===== src/rtl/spi_ram_pkg.sv =====
// Shared opcode encoding and width helpers for the SPI-attached burst RAM slave.
package spi_ram_pkg;

    typedef enum logic [1:0] {
        OP_WR_ADDR = 2'b00,
        OP_WR_DATA = 2'b01,
        OP_RD_ADDR = 2'b10,
        OP_RD_DATA = 2'b11
    } opcode_e;

    localparam int OP_W = 2;

    // The opcode sits in the top OP_W bits of a command word; payload is right-aligned below it.
    function automatic int op_msb(input int cmd_w);
        return cmd_w - 1;
    endfunction

    function automatic int op_lsb(input int cmd_w);
        return cmd_w - OP_W;
    endfunction

    function automatic int max_int(input int a, input int b);
        return (a > b) ? a : b;
    endfunction

endpackage


===== src/rtl/ram_sp_array.sv =====
// Single-port storage with synchronous read, optional output register and a matching valid
// pipeline. Storage is never reset; only the read path is flushed by rst_n.
module ram_sp_array #(
    parameter int DATA_W    = 8,
    parameter int ADDR_W    = 8,
    parameter int MEM_DEPTH = 256,
    parameter int READ_LAT  = 1
) (
    input  logic              clk,
    input  logic              rst_n,
    input  logic              i_we,
    input  logic              i_re,
    input  logic [ADDR_W-1:0] i_addr,
    input  logic [DATA_W-1:0] i_wdata,
    output logic [DATA_W-1:0] o_rdata,
    output logic              o_rvalid
);

    logic [DATA_W-1:0] r_mem [MEM_DEPTH];
    logic [DATA_W-1:0] r_rd_data;
    logic              r_rd_valid;

    always_ff @(posedge clk) begin
        if (i_we) begin
            r_mem[i_addr] <= i_wdata;
        end
    end

    // First read stage: data register only loads on a read so the output holds between words.
    always_ff @(posedge clk or negedge rst_n) begin
        if (!rst_n) begin
            r_rd_data  <= '0;
            r_rd_valid <= 1'b0;
        end else begin
            r_rd_valid <= i_re;
            if (i_re) begin
                r_rd_data <= r_mem[i_addr];
            end
        end
    end

    if (READ_LAT == 2) begin : g_out_reg
        logic [DATA_W-1:0] r_out_data;
        logic              r_out_valid;

        always_ff @(posedge clk or negedge rst_n) begin
            if (!rst_n) begin
                r_out_data  <= '0;
                r_out_valid <= 1'b0;
            end else begin
                r_out_valid <= r_rd_valid;
                if (r_rd_valid) begin
                    r_out_data <= r_rd_data;
                end
            end
        end

        assign o_rdata  = r_out_data;
        assign o_rvalid = r_out_valid;
    end else begin : g_no_out_reg
        assign o_rdata  = r_rd_data;
        assign o_rvalid = r_rd_valid;
    end

endmodule


===== src/rtl/spi_ram_burst.sv =====
// RAM slave behind an SPI shifter: decodes opcode+payload words, keeps independent write and
// read pointers with optional auto-increment, returns read data and flags rejected commands.
module spi_ram_burst
    import spi_ram_pkg::*;
#(
    parameter int DATA_W    = 8,
    parameter int ADDR_W    = 8,
    parameter int MEM_DEPTH = 256,
    parameter int READ_LAT  = 1,
    parameter int AUTO_INC  = 1,
    localparam int PAY_W    = max_int(DATA_W, ADDR_W),
    localparam int CMD_W    = PAY_W + OP_W
) (
    input  logic              clk,
    input  logic              rst_n,
    input  logic [CMD_W-1:0]  rx_data,
    input  logic              rx_valid,
    output logic [DATA_W-1:0] tx_data,
    output logic              tx_valid,
    output logic              err
);

    localparam int OP_MSB = op_msb(CMD_W);
    localparam int OP_LSB = op_lsb(CMD_W);

    opcode_e           w_op;
    logic [PAY_W-1:0]  w_payload;
    logic [ADDR_W-1:0] w_addr;
    logic [DATA_W-1:0] w_wdata;
    logic              w_addr_ok;

    logic [ADDR_W-1:0] r_wr_ptr, w_wr_ptr_d;
    logic [ADDR_W-1:0] r_rd_ptr, w_rd_ptr_d;
    logic              r_wr_armed, w_wr_armed_d;
    logic              r_rd_armed, w_rd_armed_d;
    logic              r_err, w_err_d;
    logic              w_we, w_re;
    logic [ADDR_W-1:0] w_ram_addr;

    assign w_op      = opcode_e'(rx_data[OP_MSB:OP_LSB]);
    assign w_payload = rx_data[PAY_W-1:0];
    assign w_addr    = w_payload[ADDR_W-1:0];
    assign w_wdata   = w_payload[DATA_W-1:0];
    assign w_addr_ok = (32'(w_addr) < 32'(MEM_DEPTH));

    // Wrap explicitly at MEM_DEPTH-1 so non-power-of-two depths never see an illegal pointer.
    function automatic logic [ADDR_W-1:0] next_ptr(input logic [ADDR_W-1:0] ptr);
        if (AUTO_INC == 0) begin
            return ptr;
        end
        return (32'(ptr) == 32'(MEM_DEPTH - 1)) ? '0 : ptr + 1'b1;
    endfunction

    always_comb begin
        w_wr_ptr_d   = r_wr_ptr;
        w_rd_ptr_d   = r_rd_ptr;
        w_wr_armed_d = r_wr_armed;
        w_rd_armed_d = r_rd_armed;
        w_err_d      = 1'b0;
        w_we         = 1'b0;
        w_re         = 1'b0;
        if (rx_valid) begin
            unique case (w_op)
                OP_WR_ADDR: begin
                    w_wr_armed_d = w_addr_ok;
                    w_err_d      = !w_addr_ok;
                    if (w_addr_ok) begin
                        w_wr_ptr_d = w_addr;
                    end
                end
                OP_WR_DATA: begin
                    if (r_wr_armed) begin
                        w_we       = 1'b1;
                        w_wr_ptr_d = next_ptr(r_wr_ptr);
                    end else begin
                        w_err_d = 1'b1;
                    end
                end
                OP_RD_ADDR: begin
                    w_rd_armed_d = w_addr_ok;
                    w_err_d      = !w_addr_ok;
                    if (w_addr_ok) begin
                        w_rd_ptr_d = w_addr;
                    end
                end
                OP_RD_DATA: begin
                    if (r_rd_armed) begin
                        w_re       = 1'b1;
                        w_rd_ptr_d = next_ptr(r_rd_ptr);
                    end else begin
                        w_err_d = 1'b1;
                    end
                end
            endcase
        end
    end

    always_ff @(posedge clk or negedge rst_n) begin
        if (!rst_n) begin
            r_wr_ptr   <= '0;
            r_rd_ptr   <= '0;
            r_wr_armed <= 1'b0;
            r_rd_armed <= 1'b0;
            r_err      <= 1'b0;
        end else begin
            r_wr_ptr   <= w_wr_ptr_d;
            r_rd_ptr   <= w_rd_ptr_d;
            r_wr_armed <= w_wr_armed_d;
            r_rd_armed <= w_rd_armed_d;
            r_err      <= w_err_d;
        end
    end

    // One command per cycle, so write and read never contend for the single port.
    assign w_ram_addr = w_we ? r_wr_ptr : r_rd_ptr;

    ram_sp_array #(
        .DATA_W    (DATA_W),
        .ADDR_W    (ADDR_W),
        .MEM_DEPTH (MEM_DEPTH),
        .READ_LAT  (READ_LAT)
    ) u_ram (
        .clk      (clk),
        .rst_n    (rst_n),
        .i_we     (w_we),
        .i_re     (w_re),
        .i_addr   (w_ram_addr),
        .i_wdata  (w_wdata),
        .o_rdata  (tx_data),
        .o_rvalid (tx_valid)
    );

    assign err = r_err;

endmodule

===== config.mk =====
export PLATFORM = asap7
export DESIGN_NAME = spi_ram_burst
export DESIGN_NICKNAME = d
export VERILOG_FILES = /design/src/rtl/spi_ram_pkg.sv /design/src/rtl/ram_sp_array.sv /design/src/rtl/spi_ram_burst.sv
export SDC_FILE = /design/constraint.sdc
export NUM_CORES = 2
export LEC_CHECK = 0
export ABC_AREA = 1
export BUFFER_PORTS_ARGS = -buffer_cell BUFx2_ASAP7_75t_R
export CAP_MARGIN = 10
export CORE_MARGIN = 1.5
export CORE_UTILIZATION = 37
export CORNER = WC
export DETAILED_ROUTE_END_ITERATION = 8
export GPL_TIMING_DRIVEN = 0
export PLACE_DENSITY = 0.59
export SLEW_MARGIN = 20
export SYNTH_ARGS = -nofsm -noshare
export SYNTH_HDL_FRONTEND = slang
export SYNTH_SLANG_ARGS = --single-unit

===== constraint.sdc =====
# times in ps, capacitances in fF
create_clock -name clk -period 1370 [get_ports clk]
set_clock_uncertainty 10 [all_clocks]
set_input_delay 411 -clock clk [delete_from_list [all_inputs] [get_ports clk]]
set_output_delay 411 -clock clk [all_outputs]
set_load 3 [all_outputs]

==> flow_metrics.env <==
export IMPL_place_congestion=0.671
export IMPL_setup_tns_ps=0
export IMPL_cts_setup_buffers=0
export IMPL_switching_power_mw=1.33
export IMPL_regArea_sq_um=608
export IMPL_ir_drop_mv=1.78
export IMPL_wirelength_mm=65.5
export IMPL_setup_viol=0
export IMPL_fp_dieW_um=68.3
export IMPL_p_seq_share_pct=39.0
export IMPL_cp_data_arrival_time_ps=1329
export IMPL_min_path_cells=1
export IMPL_ys_seq_area_share_pct=38.5
export IMPL_area_growth_pct=6.10
export IMPL_h_tree_depth=3
export IMPL_path_max_fanout=10
export IMPL_syn_area_sq_um=1580
export IMPL_rsz0062_at_grt="false"
export IMPL_coreArea_sq_um=4250
export IMPL_netlist_instances=13100
export IMPL_dp_hpwl_mm=47.4
export IMPL_yosysTopAreaCell="DFFHQNx1"
export IMPL_period_needed_ps=1195
export IMPL_slew_violations=0
export IMPL_layout_commonest_cell="NOR2x1"
export IMPL_hold_viol=0
export IMPL_remaining_drc_errors=0
export IMPL_swShare_pct=33.6
export IMPL_ys_types=33
export IMPL_setup_ws_ps=175
export IMPL_maxCapViolations=0
export IMPL_numClockSinks=2076
export IMPL_drt_vias_per_instance=8.92
export IMPL_status="finished clean"
export IMPL_multi_input_area_sq_um=822
export IMPL_dieArea_sq_um=4660
export IMPL_wl_m3_mm=29.5
export IMPL_holdBufCountCts=0
export IMPL_via_count=126000
export IMPL_pre_cts_ws_ps=25.1
export IMPL_detail_route_antenna_nets=0
export IMPL_fmax_ghz=0.837
export IMPL_synth_seq_cells=2076
export IMPL_overflow=0
export IMPL_worstPathRequired_ps=1504
export IMPL_track_usage_pct=16.1
export IMPL_synth_area_leaders="DFFHQNx1 38%, NOR2x1 13%, AO21x1 11%, NAND2x1 8.3%, AOI21x1 5.8%"
export IMPL_p_int_mw=2.62
export IMPL_wl_m4_mm=10.6
export IMPL_tritoncts="built"
export IMPL_cellLeakagePower_nw=21300
export IMPL_fillers=21400
export IMPL_worst_pin_slew_ps=254
export IMPL_first_pass_iters=8
export IMPL_cts_buffer_depth=4
export IMPL_min_period_over_period_pct=87.2
export IMPL_clk_latency_ps=188
export IMPL_clk_pin_slew_ps=25
export IMPL_pin_count=23
export IMPL_wl_m2_mm=21.9
export IMPL_slew_limit_headroom_pct=20.7
export IMPL_grt_pass1_vias=95200
export IMPL_worstSetupPathType="primary input to register"
export IMPL_reg2reg_depth=16
export IMPL_grt_max_degree=29
export IMPL_fin_hold_ws_ps=66.6
export IMPL_p_per_area_nw_per_um2=2380
export IMPL_drive_above_1_share_pct=14.1
export IMPL_yosys_warnings=1
export IMPL_final_cell_mix="2383 x NOR2x1, 2065 x AO21x1, 2048 x DFFHQNx1, 1553 x INVx1, 1499 x NAND2x1"
export IMPL_clkPwrFrac_pct=35.8
export IMPL_post_drt_wl_per_cell_um=4.65
export IMPL_cts_buffers=121
export IMPL_first_iter_violations=2542
export IMPL_cp_end_kind="register"
export IMPL_yosysTopAreaCellShare_pct=37.9
export IMPL_layout_nets=13300
export IMPL_comb_power_share_pct=25.2
export IMPL_cts_root_buf="BUFx16f"
export IMPL_hp_class="register to register"
export IMPL_initial_core_util_pct=37.1
export IMPL_start_kind="primary input"
export IMPL_grt_pass1_wl_mm=82.7
export IMPL_die_h_um=68.3
export IMPL_diodes=0
export IMPL_io_buffers=21
export IMPL_rows=241
export IMPL_cts_resized=0
export IMPL_syn_avg_cell_area_sq_um=0.121
[per-layer routing]
metal / track usage (%) / part of all wire [%] / vias to the layer above
M1: - / - / 41600
M2: 34.7 / 33 / 71300
M3: 31.1 / 45 / 11200
M4: 8.30 / 16 / 1488
M5: 4.67 / 4.7 / 111
M6: 0.398 / 0.37 / 32
M7: 0.212 / 0.18 / -
[layout make-up]
class | instances | area share, %
plain buffers | 990 | 4.71
clock buffers | 198 | 4.06
clock inverters | 27 | 0.166
inverters | 1563 | 4.09
multi-input cells | 8452 | 49.1
flip-flops and latches | 2076 | 36.3
well taps | 725 | 1.26
tie cells | 28 | 0.0732
repair buffers | 31 | 0.187
[synth_stat cells]
cell / number
BUFx6f: 21
BUFx12f: 2
OR3x1: 4
BUFx2: 700
OA21x2: 403
AO22x1: 7
INVx1: 1553
AO21x1: 2065
OR4x1: 1
BUFx4: 13
AND2x4: 7
TIEHIx1: 1
AOI21x1: 781
INVx3: 2
AO21x2: 1
DFFHQNx1: 2048
AND2x2: 35
AND3x1: 22
BUFx3: 232
NOR2x1: 2383
DFFASRHQNx1: 28
NAND3x1: 216
NOR3x1: 1
NAND2x1: 1499
BUFx5: 8
NAND2x2: 168
NAND3x2: 1
INVx2: 8
BUFx4f: 14
AOI22x1: 87
OAI22x1: 2
NOR2x2: 8
OAI21x1: 761
[worst paths after layout]
check | startpoint | endpoint | slack (ps)
hold reg to reg | u_ram.r_mem[85][6] | u_ram.r_mem[85][6] | 67
setup reg to reg | r_wr_armed | u_ram.o_rdata[3] | 302
max in group asynchronous | rst_n | u_ram.o_rdata[4] | 1038
min in group asynchronous | rst_n | err | 247
setup / recovery | rx_data[8] | u_ram.o_rdata[1] | 175
hold / removal | u_ram.r_mem[85][6] | u_ram.r_mem[85][6] | 67
[worst max-delay path, stage by stage]
cell	delay, ps
BUFx2	36
INVx2	23
NOR2x1	29
BUFx3	53
NAND3x2	58
NAND2x1	54
BUFx3	77
BUFx3	62
BUFx2	108
NAND2x1	36
AOI21x1	29
OAI21x1	24
NAND2x1	32
OAI21x1	29
NAND2x1	43
OAI21x1	39
NAND2x1	74
NOR2x1	36
AOI21x1	22
[registers in the layout (all words and copies together), names as in the netlist]
name,count
r_rd_ptr,8
u_ram.o_rvalid,1
u_ram.o_rdata,8
r_wr_ptr,8
err,1
r_wr_armed,1
u_ram.r_mem,2048
r_rd_armed,1
[power by group through the flow]
stage | sequential, mW | combinational (mW) | clock, mW
4_1_cts | 1.55 | 0.958 | 1.41
5_1_grt | 1.55 | 0.991 | 1.45
3_3_place_gp | 1.60 | 0.954 | 0
2_1_floorplan | 1.60 | 0.626 | 0
6_report | 1.55 | 1.00 | 1.42
3_5_place_dp | 1.60 | 0.956 | 0
[metrics by stage]
step | total power [mW] | cell area [sq um] | instances | util [%]
after floorplan | 2.22 | 1580 | 13100 | -
after global placement | 2.55 | 1600 | 13900 | 37.7
after detailed placement | 2.56 | 1600 | 13900 | 37.7
after CTS | 3.92 | 1670 | 14100 | 39.4
after global routing | 4.00 | 1670 | 14100 | 39.4
final | 3.98 | 1670 | 14100 | 39.4
[cells by family after synthesis]
group | count (synthesis) | synth area share (%)
simple gates | 4345 | 25.8
compound gates | 4107 | 26.3
buf+inv | 2553 | 9.34
flops | 2076 | 38.5
other cells | 1 | 0.00277
(Power assumes the default switching activity.)
